===== src/rtl/op_controller_pkg.sv =====
// Shared opcode and argument-count definitions for the RPN operator path.
package op_controller_pkg;

  localparam logic [3:0] OP_ADD     = 4'd0;
  localparam logic [3:0] OP_SUB     = 4'd1;
  localparam logic [3:0] OP_MUL     = 4'd2;
  localparam logic [3:0] OP_DIV     = 4'd3;
  localparam logic [3:0] OP_POP     = 4'd4;
  localparam logic [3:0] OP_UNKNOWN = 4'd15;

  // Stack depth each operator class needs before it can run.
  localparam logic [1:0] ARGS_BINARY = 2'd2;
  localparam logic [1:0] ARGS_POP    = 2'd1;

  // The four arithmetic opcodes map directly onto the low two opcode bits.
  typedef enum logic [1:0] {
    ALU_ADD = 2'd0,
    ALU_SUB = 2'd1,
    ALU_MUL = 2'd2,
    ALU_DIV = 2'd3
  } alu_op_e;

endpackage


===== src/rtl/op_controller_alu.sv =====
// Combinational unsigned ALU computing "b a op" in RPN order, modulo 2^WIDTH.
module op_alu
  import op_controller_pkg::*;
#(
  parameter int WIDTH = 16
) (
  input  alu_op_e          alu_op,
  input  logic [WIDTH-1:0] a,
  input  logic [WIDTH-1:0] b,
  output logic [WIDTH-1:0] y,
  output logic             div_zero
);

  logic [WIDTH-1:0] divisor;

  // Divide by a forced-nonzero divisor so the quantity stays defined; the
  // controller rejects the operation via div_zero anyway.
  always_comb begin
    div_zero = (a == '0);
    divisor  = div_zero ? {{(WIDTH-1){1'b0}}, 1'b1} : a;
    y        = '0;
    unique case (alu_op)
      ALU_ADD: y = b + a;
      ALU_SUB: y = b - a;
      ALU_MUL: y = b * a;
      ALU_DIV: y = b / divisor;
      default: y = '0;
    endcase
  end

endmodule


===== src/rtl/op_controller.sv =====
// Operator sequencer: validates an operator against stack depth, computes
// the result and reports pop count plus push/print/error pulses one cycle later.
module op_controller
  import op_controller_pkg::*;
#(
  parameter int WIDTH = 16
) (
  input  logic             clk,
  input  logic             rst,
  input  logic             op_en,
  input  logic [3:0]       op,
  input  logic [1:0]       arg_cnt,
  input  logic [WIDTH-1:0] opnd_a,
  input  logic [WIDTH-1:0] opnd_b,
  output logic [1:0]       pop_cnt,
  output logic             ans_ready,
  output logic             print_ready,
  output logic [WIDTH-1:0] result,
  output logic             err
);

  logic [WIDTH-1:0] alu_y;
  logic             alu_div_zero;
  logic [1:0]       pop_cnt_nxt;
  logic             ans_ready_nxt;
  logic             print_ready_nxt;
  logic             err_nxt;
  logic [WIDTH-1:0] result_nxt;

  op_alu #(.WIDTH(WIDTH)) u_alu (
    .alu_op   (alu_op_e'(op[1:0])),
    .a        (opnd_a),
    .b        (opnd_b),
    .y        (alu_y),
    .div_zero (alu_div_zero)
  );

  // Decide this cycle's response; result holds unless a push or print occurs.
  always_comb begin
    pop_cnt_nxt     = 2'd0;
    ans_ready_nxt   = 1'b0;
    print_ready_nxt = 1'b0;
    err_nxt         = 1'b0;
    result_nxt      = result;
    if (op_en) begin
      case (op)
        OP_ADD, OP_SUB, OP_MUL, OP_DIV: begin
          if (arg_cnt < ARGS_BINARY || (op == OP_DIV && alu_div_zero)) begin
            err_nxt = 1'b1;
          end else begin
            pop_cnt_nxt   = 2'd2;
            ans_ready_nxt = 1'b1;
            result_nxt    = alu_y;
          end
        end
        OP_POP: begin
          if (arg_cnt < ARGS_POP) begin
            err_nxt = 1'b1;
          end else begin
            pop_cnt_nxt     = 2'd1;
            print_ready_nxt = 1'b1;
            result_nxt      = opnd_a;
          end
        end
        default: err_nxt = 1'b1;
      endcase
    end
  end

  // Register all outputs; reset wins over a simultaneous operator strobe.
  always_ff @(posedge clk) begin
    if (rst) begin
      pop_cnt     <= 2'd0;
      ans_ready   <= 1'b0;
      print_ready <= 1'b0;
      err         <= 1'b0;
      result      <= '0;
    end else begin
      pop_cnt     <= pop_cnt_nxt;
      ans_ready   <= ans_ready_nxt;
      print_ready <= print_ready_nxt;
      err         <= err_nxt;
      result      <= result_nxt;
    end
  end

endmodule


===== config.mk =====
export PLATFORM = asap7
export DESIGN_NAME = op_controller
export DESIGN_NICKNAME = d
export VERILOG_FILES = /design/src/rtl/op_controller_pkg.sv /design/src/rtl/op_controller_alu.sv /design/src/rtl/op_controller.sv
export SDC_FILE = /design/constraint.sdc
export NUM_CORES = 1
export LEC_CHECK = 0
export ABC_AREA = 1
export BUFFER_PORTS_ARGS = -buffer_cell BUFx4_ASAP7_75t_R
export CORE_MARGIN = 1.2
export CORE_UTILIZATION = 35
export CORNER = WC
export CTS_CLUSTER_DIAMETER = 5
export DETAILED_ROUTE_END_ITERATION = 8
export GPL_ROUTABILITY_DRIVEN = 0
export PLACE_DENSITY = 0.61
export SLEW_MARGIN = 20
export SYNTH_ARGS = -nofsm -noshare
export SYNTH_HDL_FRONTEND = slang
export SYNTH_SLANG_ARGS = --single-unit

===== constraint.sdc =====
# times in ps, capacitances in fF
create_clock -name clk -period 5250 [get_ports clk]
set_input_delay 262.5 -clock clk [delete_from_list [all_inputs] [get_ports clk]]
set_output_delay 262.5 -clock clk [all_outputs]
set_load 3 [all_outputs]

# == After elaboration in Yosys (flattened, before gate mapping) ==
# Index checks and enable logic that the tools add are counted.
# totals
wordCells,47
ff_bits,21
out_inout_bits,21
# classes
n_mux,13
eq_ne,9
n_lt_le_gt_ge,2
n_bitwise,3
div_mod_pow,1
n_mul,1
addsub,2
reduce_logical,11
# ops
op,count
16-bit one-hot mux with 4 select lines,1
16-bit 2-to-1 mux,3
16-bit one-hot mux with 2 select lines,1
16-bit adder,1
16-bit by 16-bit divider with 16-bit output,1
16-bit zero test,1
16-bit by 16-bit multiplier with 16-bit output,1
16-bit subtractor,1
"4-bit by 2-bit == test with 1-bit output, second input constant",2
3-bit OR reduction,2
1-bit 2-to-1 mux,5
"2-bit == test, second input constant",2
"4-bit by 1-bit == test with 1-bit output, second input constant",1
"4-bit by 3-bit == test with 1-bit output, second input constant",1
4-bit zero test,1
"2-bit != test, second input constant",2
2-bit one-hot mux with 2 select lines,1
4-bit AND reduction,1
4-bit OR reduction,1
1-bit NOT,3
"2-bit by 1-bit == test with 1-bit output, second input constant",1
2-bit zero test,1
"2-bit by 1-bit less-than comparator with 1-bit output, second input constant",1
"2-bit less-than comparator, second input constant",1
6 further kinds,6

# == Logic depth before layout (Yosys ltp) ==
# Gate-level depths: netlist of run 1.
# depth
ltp_word,6
ltp_mapped,129
ltp_nobuf,119

# == Cells and area by module ==
# A second synthesis of run 1 with hierarchy kept.
# hier_totals
hier_cells,3096
area_unflattened_um2,316.109
# modules_own_cells
mod,n_inst,area_per_inst_um2,cells_per_inst
op_alu,1,292.125,2913
op_controller,1,23.984,183

# == Least setup slack after synthesis of run 1 ==
# Ideal clock, no wire load.
# synth_path
path_kind,input to register
from,input opnd_a[8]
to,register result[0]
t_arrival_ps,4519.0
n_path_buf,15
path_slack_ps,701.1
cell_stages,120
path_cell_list,BUFx6f NOR2x1 NAND2x2 NOR2x2 NAND2x2 AND2x4 BUFx4f BUFx2 NOR2x1 FAx1 OA21x2 OAI21x1 NOR2x1 XOR2x2 FAx1 INVx1 OAI21x1 OAI21x1 [... 84 more ...] NAND2x1 NOR2x2 NAND2x1 NOR2x1 OAI21x1 BUFx6f AND2x4 BUFx12f AOI21x1 OAI21x1 INVx1 OAI21x1 AOI21x1 NOR3x1 NOR2x1 AOI21x1 OAI21x1 AOI21x1
# synth_between
elab_chain_len,6
# synth_lines
element,line,rtl
from (decl),op_controller.sv:13,"input logic [WIDTH-1:0] opnd_a,"
16-bit zero test,op_controller_alu.sv:19,div_zero = (a == '0);
16-bit 2-to-1 mux,op_controller_alu.sv:20,"divisor = div_zero ? {{(WIDTH-1){1'b0}}, 1'b1} : a;"
16-bit by 16-bit divider with 16-bit output,op_controller_alu.sv:26,ALU_DIV: y = b / divisor;
16-bit one-hot mux with 4 select lines,op_controller_alu.sv:22,unique case (alu_op)
16-bit 2-to-1 mux,op_controller.sv:48,if (arg_cnt < ARGS_BINARY || (op == OP_DIV && alu_div_zero)) begin
16-bit one-hot mux with 2 select lines,op_controller.sv:46,case (op)
to (signal assigned),op_controller.sv:83,result <= result_nxt;
to (decl),op_controller.sv:18,"output logic [WIDTH-1:0] result,"
# Several ways; a longest one is shown, not always the timed one. The select of a mux whose other input is x is not followed.
# A chain may end at the register's enable or synchronous reset.

# == Final worst setup path of run 1 ==
# layout_path
from,input opnd_a[3]
to,register result[0]
# The elaborated chain is that of the path after synthesis.

==> flow_metrics.env, run 1 <==
export IMPL_yosys_most_used_dff="DFFHQNx1"
export IMPL_clock_latency_ps=68
export IMPL_critPathKind="input pin to register"
export IMPL_synth_area_per_cell_sq_um=0.104
export IMPL_start_util_pct=35.5
export IMPL_clk_pin_slew_ps=27
export IMPL_synthMostInstantiatedCell="INVx1"
export IMPL_design_core_area_sq_um=876
export IMPL_drive_above_1_share_pct=22.6
export IMPL_dr_pass1_iters=4
export IMPL_placedCellCount=3232
export IMPL_setup_violations=0
export IMPL_power_leakage_nw=3170
export IMPL_synth_fa_ha_area_share_pct=6.02
export IMPL_grt_usage_pct=9.14
export IMPL_drv_slew=0
export IMPL_synth_seq_area_share_pct=1.97
export IMPL_antennaDiodeCount=0
export IMPL_required_ps=5296
export IMPL_arrival_ps=5088
export IMPL_clk_path_buf_depth=2
export IMPL_cts_sinks=21
export IMPL_synth_compound_area_share_pct=30.9
export IMPL_layoutNonFillerInstCount=3282
export IMPL_tns_ps=0
export IMPL_ys_types=46
export IMPL_root_buffer="BUFx8"
export IMPL_powerDensity_nw_per_um2=407
export IMPL_ir_drop_mv=0.338
export IMPL_yosysWarnings=1
export IMPL_cts_hold_buffers=0
export IMPL_yosys_top_cells_area="AOI21x1 (14%), OAI21x1 (13%), NAND2x1 (12%), NOR2x1 (9.8%), XOR2x2 (9.8%)"
export IMPL_netlist_instances=2998
export IMPL_h_tree_depth=1
export IMPL_grt_pass1_vias=21400
export IMPL_startpoint_type="input pin"
export IMPL_grt_overflow=0
export IMPL_hpwl_mm=6.50
export IMPL_synth_commonest_cells="INVx1 (478), NAND2x1 (416), AOI21x1 (364), NOR2x1 (350), OAI21x1 (342)"
export IMPL_cp_slowest_cell="NOR2x1"
export IMPL_relSlewSlack_pct=24.7
export IMPL_drtIter0Drc=403
export IMPL_whs_ps=105
export IMPL_max_cap_violations=0
export IMPL_hold_depth=3
export IMPL_wl_per_cell_um=2.43
export IMPL_netlist_area_sq_um=311
export IMPL_die_w_um=32.2
export IMPL_synth_simple_gate_area_share_pct=38.1
export IMPL_reg2reg_depth=3
export IMPL_final_util_pct=36.3
export IMPL_period_minus_slack_ps=5043
export IMPL_wirelength_mm=7.98
export IMPL_rows=109
export IMPL_fin_skew_ps=0
export IMPL_drc_errors=0
export IMPL_area_delta_synth_final_pct=2.10
export IMPL_finalCritPeriodShare_pct=96.0
export IMPL_finalNetCount=3137
export IMPL_hold_path_class="register to register"
export IMPL_portBuffers=61
export IMPL_fillers=4507
export IMPL_via_count=24200
export IMPL_synth_xor_area_share_pct=10.7
export IMPL_syn_nets=3125
export IMPL_grt_pass1_wl_mm=12.0
export IMPL_max_slew_worst_pin_slew_ps=241
export IMPL_vias_per_cell=7.36
export IMPL_synth_largest_area_cell="AOI21x1"
export IMPL_pin_count=62
export IMPL_cp_common_cell="NAND2x1"
export IMPL_grt_max_degree=41
export IMPL_cpPeakStageDelay_ps=101
export IMPL_max_freq_ghz=0.198
export IMPL_async_flop_share_pct=0
export IMPL_numCtsBuffers=3
export IMPL_die_h_um=32.2
export IMPL_synth_comb_area_leader="simple AND/OR/NAND/NOR gates"
export IMPL_critical_path_max_fanout=20
export IMPL_die_area_sq_um=1040
export IMPL_endpoint_kind="register"
export IMPL_ys_seq_elements=21
export IMPL_synth_top_cell_area_share_pct=13.6
export IMPL_finalPower_mw=0.129
export IMPL_cts_tree="done"
export IMPL_hold_viol=0
export IMPL_ant_nets=0
export IMPL_status="complete, no violations"
[where the power goes]
part / total (mW) / leakage [nW] / switching (mW) / internal [mW]
clock: 0.00473 / 19.8 / 0.00169 / 0.00303
combinational: 0.121 / 3100 / 0.0651 / 0.0523
sequential: 0.00420 / 53.8 / 0.0000689 / 0.00407
[critical path: cells and delay by family]
kind            cells  cell delay [ps]
simple gates       56             2367
compound gates     37             1453
buf+inv            16              739
fa+ha+maj           3              160
xor+xnor            1               56
[per-stage QoR]
stage | setup WS, ps | instance area [sq um]
after detailed placement | -174 | 312
after floorplan | 701 | 311
after global placement | -99.2 | 312
final | 207 | 318
after global routing | -7.19 | 318
after CTS | 24.6 | 314
[flip-flops by register name, indices dropped and copies added (netlist names)]
| register | cells |
|---|---|
| ans_ready | 1 |
| pop_cnt | 2 |
| print_ready | 1 |
| result | 16 |
| err | 1 |
[repair_timing]
action | in CTS | in global routing
setup buffers | 0 | 44
resized for setup | 4 | 4
pin swaps | 1 | 14
endpoints found under the setup margin | 1 | 2
cloned | 1 | 1
[routing by layer]
layer / vias to the layer above / global-route usage (%) / routed length (um)
M7: - / 0 / 0
M6: 0 / 0 / 3
M5: 2 / 0.575 / 95
M4: 89 / 1.61 / 755
M3: 1217 / 19.4 / 4050
M2: 13500 / 22.2 / 3080
M1: 9306 / - / -
[final cells by class]
type                    count  area [sq um]  share of cell area, %
repair buffers            139          12.9                   4.05
multi-input cells        2345           267                   84.2
flip-flops and latches     21          6.12                   1.93
well taps                 273          7.96                   2.50
inverters                 500          22.4                   7.05
clock buffers               4         0.962                  0.303
[cells by family (layout without fill, tap and decap cells)]
kind of cell / count (synthesis) / count (layout)
adder cells (fa/ha/maj): 95 / 95
buffers and inverters: 634 / 643
AND/OR/NAND/NOR: 1206 / 1208
AO/OA/AOI/OAI: 835 / 835
flip-flops: 21 / 21
XOR/XNOR: 207 / 207
[cells in the final DEF, fill, tap and decap left out, types with 2 or more instances in the layout]
cell,instances
AND2x4,3
INVx3,4
BUFx5,3
AOI221x1,3
DFFHQNx1,21
AO221x1,15
NOR3x1,43
NOR2x1,351
AND2x2,178
BUFx6f,9
AO21x1,61
OAI22x1,2
INVx2,22
OR3x1,27
NAND3x1,81
OR2x2,5
OAI21x1,342
AND3x1,32
AOI21x1,364
AOI22x1,2
BUFx2,55
BUFx4,62
MAJx2,9
FAx1,86
NOR2x2,32
OA21x2,28
OA211x2,10
NAND2x2,34
XOR2x2,190
BUFx8,3
INVx1,472
AOI211x1,5
NAND2x1,416
AO32x1,2
XNOR2x2,17
BUFx3,10
[worst paths after layout]
| path | start | endpoint | slack (ps) |
|---|---|---|---|
| setup / recovery | opnd_a[3] | result[0] | 207 |
| setup reg to reg | result[14] | result[14] | 5064 |
| hold / removal | result[3] | result[3] | 105 |
| hold reg to reg | result[3] | result[3] | 105 |
No activity file was read; power rests on OpenSTA's default activity.
==> run 2, diff against run 1 <==
--- a/config.mk
+++ b/config.mk
@@ -13,7 +13,7 @@
 export CTS_CLUSTER_DIAMETER = 5
 export DETAILED_ROUTE_END_ITERATION = 8
 export GPL_ROUTABILITY_DRIVEN = 0
-export PLACE_DENSITY = 0.61
+export PLACE_DENSITY = 0.6
 export SLEW_MARGIN = 20
 export SYNTH_ARGS = -nofsm -noshare
 export SYNTH_HDL_FRONTEND = slang
==> flow_metrics.env, run 2 (synthesis results as in run 1) <==
export IMPL_hp_start="result[3]"
export IMPL_cpPeakStageDelay_ps=97
export IMPL_period_minus_slack_ps=5047
export IMPL_area_delta_synth_final_pct=1.83
export IMPL_max_cap_violations=0
export IMPL_tns_ps=0
export IMPL_mostFrequentLayoutCell="INVx1"
export IMPL_antennaDiodeCount=0
export IMPL_p_seq_share_pct=3.3
export IMPL_hold_viol=0
export IMPL_die_area_sq_um=1040
export IMPL_h_tree_depth=1
export IMPL_p_int_mw=0.0594
export IMPL_max_slew_worst_pin_slew_ps=244
export IMPL_drive_above_1_share_pct=22.5
export IMPL_hold_depth=3
export IMPL_drtIter0Drc=334
export IMPL_grt_max_degree=42
export IMPL_cp_slowest_cell="NAND2x2"
export IMPL_reg2reg_depth=3
export IMPL_placedCellCount=3234
export IMPL_relSlewSlack_pct=23.7
export IMPL_arrival_ps=5091
export IMPL_grt_overflow=0
export IMPL_whs_ps=105
export IMPL_hold_path_class="register to register"
export IMPL_die_w_um=32.2
export IMPL_final_cell_mix="INVx1 (472), NAND2x1 (415), AOI21x1 (364)"
export IMPL_finalCritPeriodShare_pct=96.1
export IMPL_p_switching_mw=0.0663
export IMPL_endpoint_kind="register"
export IMPL_powerDensity_nw_per_um2=406
export IMPL_start_util_pct=35.5
export IMPL_grt_pass1_vias=21300
export IMPL_rows=109
export IMPL_grt_pass1_wl_mm=12.0
export IMPL_grt_usage_pct=9.09
export IMPL_fin_skew_ps=0
export IMPL_numCtsBuffers=3
export IMPL_die_h_um=32.2
export IMPL_dpl_cell_area_sq_um=313
export IMPL_cts_hold_buffers=0
export IMPL_p_comb_share_pct=93.1
export IMPL_clk_path_buf_depth=2
export IMPL_startpoint_type="input pin"
export IMPL_layoutNonFillerInstCount=3275
export IMPL_drv_slew=0
export IMPL_pin_count=62
export IMPL_ir_drop_mv=0.395
export IMPL_ant_nets=0
export IMPL_finalPower_mw=0.129
export IMPL_vias_per_cell=7.39
export IMPL_dr_pass1_iters=4
export IMPL_cts_sinks=21
export IMPL_fillers=4593
export IMPL_clock_latency_ps=67
export IMPL_portBuffers=61
export IMPL_max_freq_ghz=0.198
export IMPL_setup_violations=0
export IMPL_root_buffer="BUFx8"
export IMPL_largest_reg_flops=16
export IMPL_finalNetCount=3130
export IMPL_r2r_start="result[14]"
export IMPL_largest_register="result"
export IMPL_via_count=24200
export IMPL_required_ps=5295
export IMPL_sw_frac_of_total_pct=51.5
export IMPL_worstReg2RegEnd="result[14]"
export IMPL_hpwl_mm=6.49
export IMPL_cts_tree="done"
export IMPL_reg2reg_slack_ps=5066
export IMPL_top_regs="result (16), pop_cnt (2)"
export IMPL_status="complete, no violations"
export IMPL_drc_errors=0
export IMPL_clk_pin_slew_ps=26
export IMPL_cp_common_cell="AOI21x1"
export IMPL_wirelength_mm=7.92
export IMPL_wl_per_cell_um=2.42
export IMPL_hold_path_endpoint="result[3]"
export IMPL_stdcell_area_sq_um=317
export IMPL_power_frac_clock_pct=3.7
export IMPL_critical_path_max_fanout=21
export IMPL_design_core_area_sq_um=876
export IMPL_critPathKind="input pin to register"
export IMPL_power_leakage_nw=3140
[run 2: cell count changes in the layout (fill, tap and decap cells not counted), sizes merged]
cell | previous run | this run
NOR2 | 383 | 382
BUF | 143 | 137
[run 2: layer usage]
layer  part of all wire, %  wire length [um]  up-vias  global-route usage, %
M1                       -                 -     9291                      -
M2                      39              3130    13600                   22.4
M3                      50              3970     1214                   19.2
M4                     9.5               756       64                   1.56
M5                    0.85                67        0                  0.406
M6                       0                 0        0                      0
M7                       0                 0        -                      0
[run 2: repair_timing]
action,4_1_cts,5_1_grt
pin swaps,1,12
resized for setup,4,7
gates cloned,1,0
endpoints found under the setup margin,1,2
setup buffers,0,36
[run 2: critical path: cells and delay by family]
| family | cells | cell delay [ps] |
|---|---|---|
| xor gates and xnor gates | 1 | 56 |
| AOI/OAI and AO/OA | 49 | 1940 |
| and+or+nand+nor | 41 | 1695 |
| adders and majority gates | 3 | 160 |
| buffers and inverters | 20 | 907 |
[run 2: power groups by stage]
| stage | registers (mW) | clock network (mW) | logic, mW |
|---|---|---|---|
| detailed placement | 0.00434 | 0 | 0.119 |
| floorplan | 0.00432 | 0 | 0.108 |
| global placement | 0.00434 | 0 | 0.119 |
| CTS | 0.00420 | 0.00476 | 0.119 |
| global route | 0.00420 | 0.00490 | 0.126 |
| finish | 0.00419 | 0.00473 | 0.120 |
[run 2: layout make-up]
type | count | area (sq um) | share of cell area (%)
sequential | 21 | 6.12 | 1.93
timing repair buffer | 133 | 12.2 | 3.84
multi-input combinational | 2344 | 267 | 84.3
clock buffer | 4 | 0.962 | 0.304
inverter | 500 | 22.4 | 7.07
tap | 273 | 7.96 | 2.51
[run 2: per-stage QoR]
step                setup WS [ps]  utilization [%]
global placement            -77.5             35.7
detailed placement           -155             35.7
floorplan                     701                -
finish                        203             36.2
CTS                          28.5             35.8
global route               -0.363             36.2
[run 2: how the worst max path moves through the flow]
stage | from | end | slack, ps | cells past startpoint
floorplan | opnd_a[8] | result[0] | 701 | 120
global placement | opnd_a[3] | result[0] | -77 | 111
detailed placement | opnd_a[3] | result[0] | -155 | 111
CTS | opnd_a[3] | result[0] | 29 | 112
global route | opnd_a[3] | result[0] | -0.4 | 115
finish | opnd_a[1] | result[0] | 203 | 114
==> run 3, diff against run 2 <==
--- a/config.mk
+++ b/config.mk
@@ -8,12 +8,12 @@
 export ABC_AREA = 1
 export BUFFER_PORTS_ARGS = -buffer_cell BUFx4_ASAP7_75t_R
 export CORE_MARGIN = 1.2
-export CORE_UTILIZATION = 35
+export CORE_UTILIZATION = 50
 export CORNER = WC
 export CTS_CLUSTER_DIAMETER = 5
 export DETAILED_ROUTE_END_ITERATION = 8
 export GPL_ROUTABILITY_DRIVEN = 0
-export PLACE_DENSITY = 0.6
+export PLACE_DENSITY = 0.76
 export SLEW_MARGIN = 20
 export SYNTH_ARGS = -nofsm -noshare
 export SYNTH_HDL_FRONTEND = slang
==> flow_metrics.env, run 3 (synthesis results as in run 1) <==
export IMPL_status="complete, no violations"
export IMPL_die_h_um=27.4
export IMPL_antennaDiodeCount=0
export IMPL_final_cell_mix="INVx1 (472), NAND2x1 (416), AOI21x1 (364)"
export IMPL_final_util_pct=51.3
export IMPL_hp_start="result[2]"
export IMPL_wl_m4_um=988
export IMPL_finalNetCount=3124
export IMPL_start_util_pct=50.9
export IMPL_rows=91
export IMPL_arrival_ps=5081
export IMPL_h_tree_depth=1
export IMPL_clock_latency_ps=66
export IMPL_max_slew_worst_pin_slew_ps=240
export IMPL_largest_reg_flops=16
export IMPL_root_buffer="BUFx8"
export IMPL_cp_slowest_cell="AOI21x1"
export IMPL_portBuffers=61
export IMPL_grt_max_degree=41
export IMPL_startpoint_type="input pin"
export IMPL_cpPeakStageDelay_ps=116
export IMPL_pin_count=62
export IMPL_mostFrequentLayoutCell="INVx1"
export IMPL_finalCritPeriodShare_pct=96.0
export IMPL_p_int_mw=0.0581
export IMPL_rsz0062_at_grt="false"
export IMPL_clk_path_buf_depth=2
export IMPL_via_count=24100
export IMPL_wirelength_mm=7.36
export IMPL_largest_register="result"
export IMPL_ir_drop_mv=0.637
export IMPL_drive_above_1_share_pct=22.3
export IMPL_cts_hold_buffers=0
export IMPL_power_frac_clock_pct=2.5
export IMPL_max_cap_violations=0
export IMPL_drc_errors=0
export IMPL_hpwl_mm=6.01
export IMPL_max_freq_ghz=0.199
export IMPL_p_comb_share_pct=94.3
export IMPL_die_w_um=27.4
export IMPL_setup_violations=0
export IMPL_m2Wirelength_mm=2.46
export IMPL_period_minus_slack_ps=5037
export IMPL_required_ps=5293
export IMPL_power_leakage_nw=3140
export IMPL_grt_pass1_wl_mm=11.3
export IMPL_fin_skew_ps=0
export IMPL_top_regs="result (16), pop_cnt (2)"
export IMPL_powerDensity_nw_per_um2=407
export IMPL_sw_frac_of_total_pct=52.0
export IMPL_relSlewSlack_pct=25.1
export IMPL_cp_common_cell="AOI21x1"
export IMPL_grt_overflow=0
export IMPL_die_area_sq_um=748
export IMPL_r2r_start="result[15]"
export IMPL_clk_pin_slew_ps=25
export IMPL_cts_tree="done"
export IMPL_grt_usage_pct=11.8
export IMPL_drtIter0Drc=295
export IMPL_area_delta_synth_final_pct=0.745
export IMPL_finalPower_mw=0.128
export IMPL_critPathKind="input pin to register"
export IMPL_design_core_area_sq_um=612
export IMPL_wl_m3_mm=3.80
export IMPL_ant_nets=0
export IMPL_numCtsBuffers=3
export IMPL_critical_path_max_fanout=25
export IMPL_p_switching_mw=0.0664
export IMPL_endpoint_kind="register"
export IMPL_grt_pass1_vias=21600
export IMPL_hold_viol=0
export IMPL_dr_pass1_iters=7
export IMPL_hold_path_class="register to register"
export IMPL_p_seq_share_pct=3.3
export IMPL_cts_sinks=21
export IMPL_wl_per_cell_um=2.32
export IMPL_vias_per_cell=7.59
export IMPL_drv_slew=0
export IMPL_crit_path_start="opnd_a[8]"
[run 3: changes by cell type in the layout (fill, tap and decap cells not counted), sizes merged]
| cell | change |
|---|---|
| BUF | -7 |
| NOR2 | +1 |
[run 3: what timing repair did]
item / in CTS / in global routing
setup buffers: 2 / 29
gates cloned: 1 / 1
endpoints found under the setup margin: 1 / 2
pin swaps: 2 / 11
resized for setup: 3 / 10
hold endpoints to repair: 0 / 0
[run 3: through the flow]
stage / setup slack (ps) / area (sq um) / setup TNS, ps / hold slack, ps / std cells
after floorplan: 701 / 311 / 0 / 110 / 2998
after detailed placement: -167 / 310 / -167 / 104 / 3141
final: 213 / 314 / 0 / 104 / 3178
after CTS: 32.3 / 311 / 0 / 105 / 3148
after global placement: -86.8 / 310 / -86.8 / 104 / 3141
after global routing: 0.0782 / 314 / 0 / 110 / 3178
[run 3: critical path: cells and delay by family]
| kind | cells | cell delay (ps) |
|---|---|---|
| buf+inv | 15 | 838 |
| fa+ha+maj | 2 | 120 |
| simple gates | 53 | 2028 |
| xor+xnor | 1 | 57 |
| compound gates | 42 | 1719 |
[run 3: final cells by class]
type	count	area (sq um)
multi-input combinational	2345	267
clock buffer	4	0.598
fill	3395	298
sequential	21	6.12
tap	182	5.31
timing repair buffer	126	11.8
inverter	500	22.4
[run 3: path summary, 6_finish.rpt]
check                to  slack [ps]  cells past startpoint
min           result[2]         104                      3
max           result[0]         213                    113
max reg2reg  result[15]        5067                      3
min reg2reg   result[2]         104                      3
[run 3: routing by layer]
metal,vias to the layer above,track usage [%],share of wire (%)
M3,1439,25.7,52
M5,0,1.07,1.6
M1,9282,-,-
M4,108,3.01,13
M2,13300,27.1,33
M7,-,0,0
M6,0,0,0
[run 3: power by group through the flow]
| stage | clock network, mW | registers (mW) | logic [mW] |
|---|---|---|---|
| 2_1_floorplan | 0 | 0.00432 | 0.108 |
| 3_3_place_gp | 0 | 0.00432 | 0.118 |
| 3_5_place_dp | 0 | 0.00432 | 0.119 |
| 4_1_cts | 0.00314 | 0.00419 | 0.119 |
| 5_1_grt | 0.00328 | 0.00419 | 0.125 |
| 6_report | 0.00313 | 0.00418 | 0.120 |
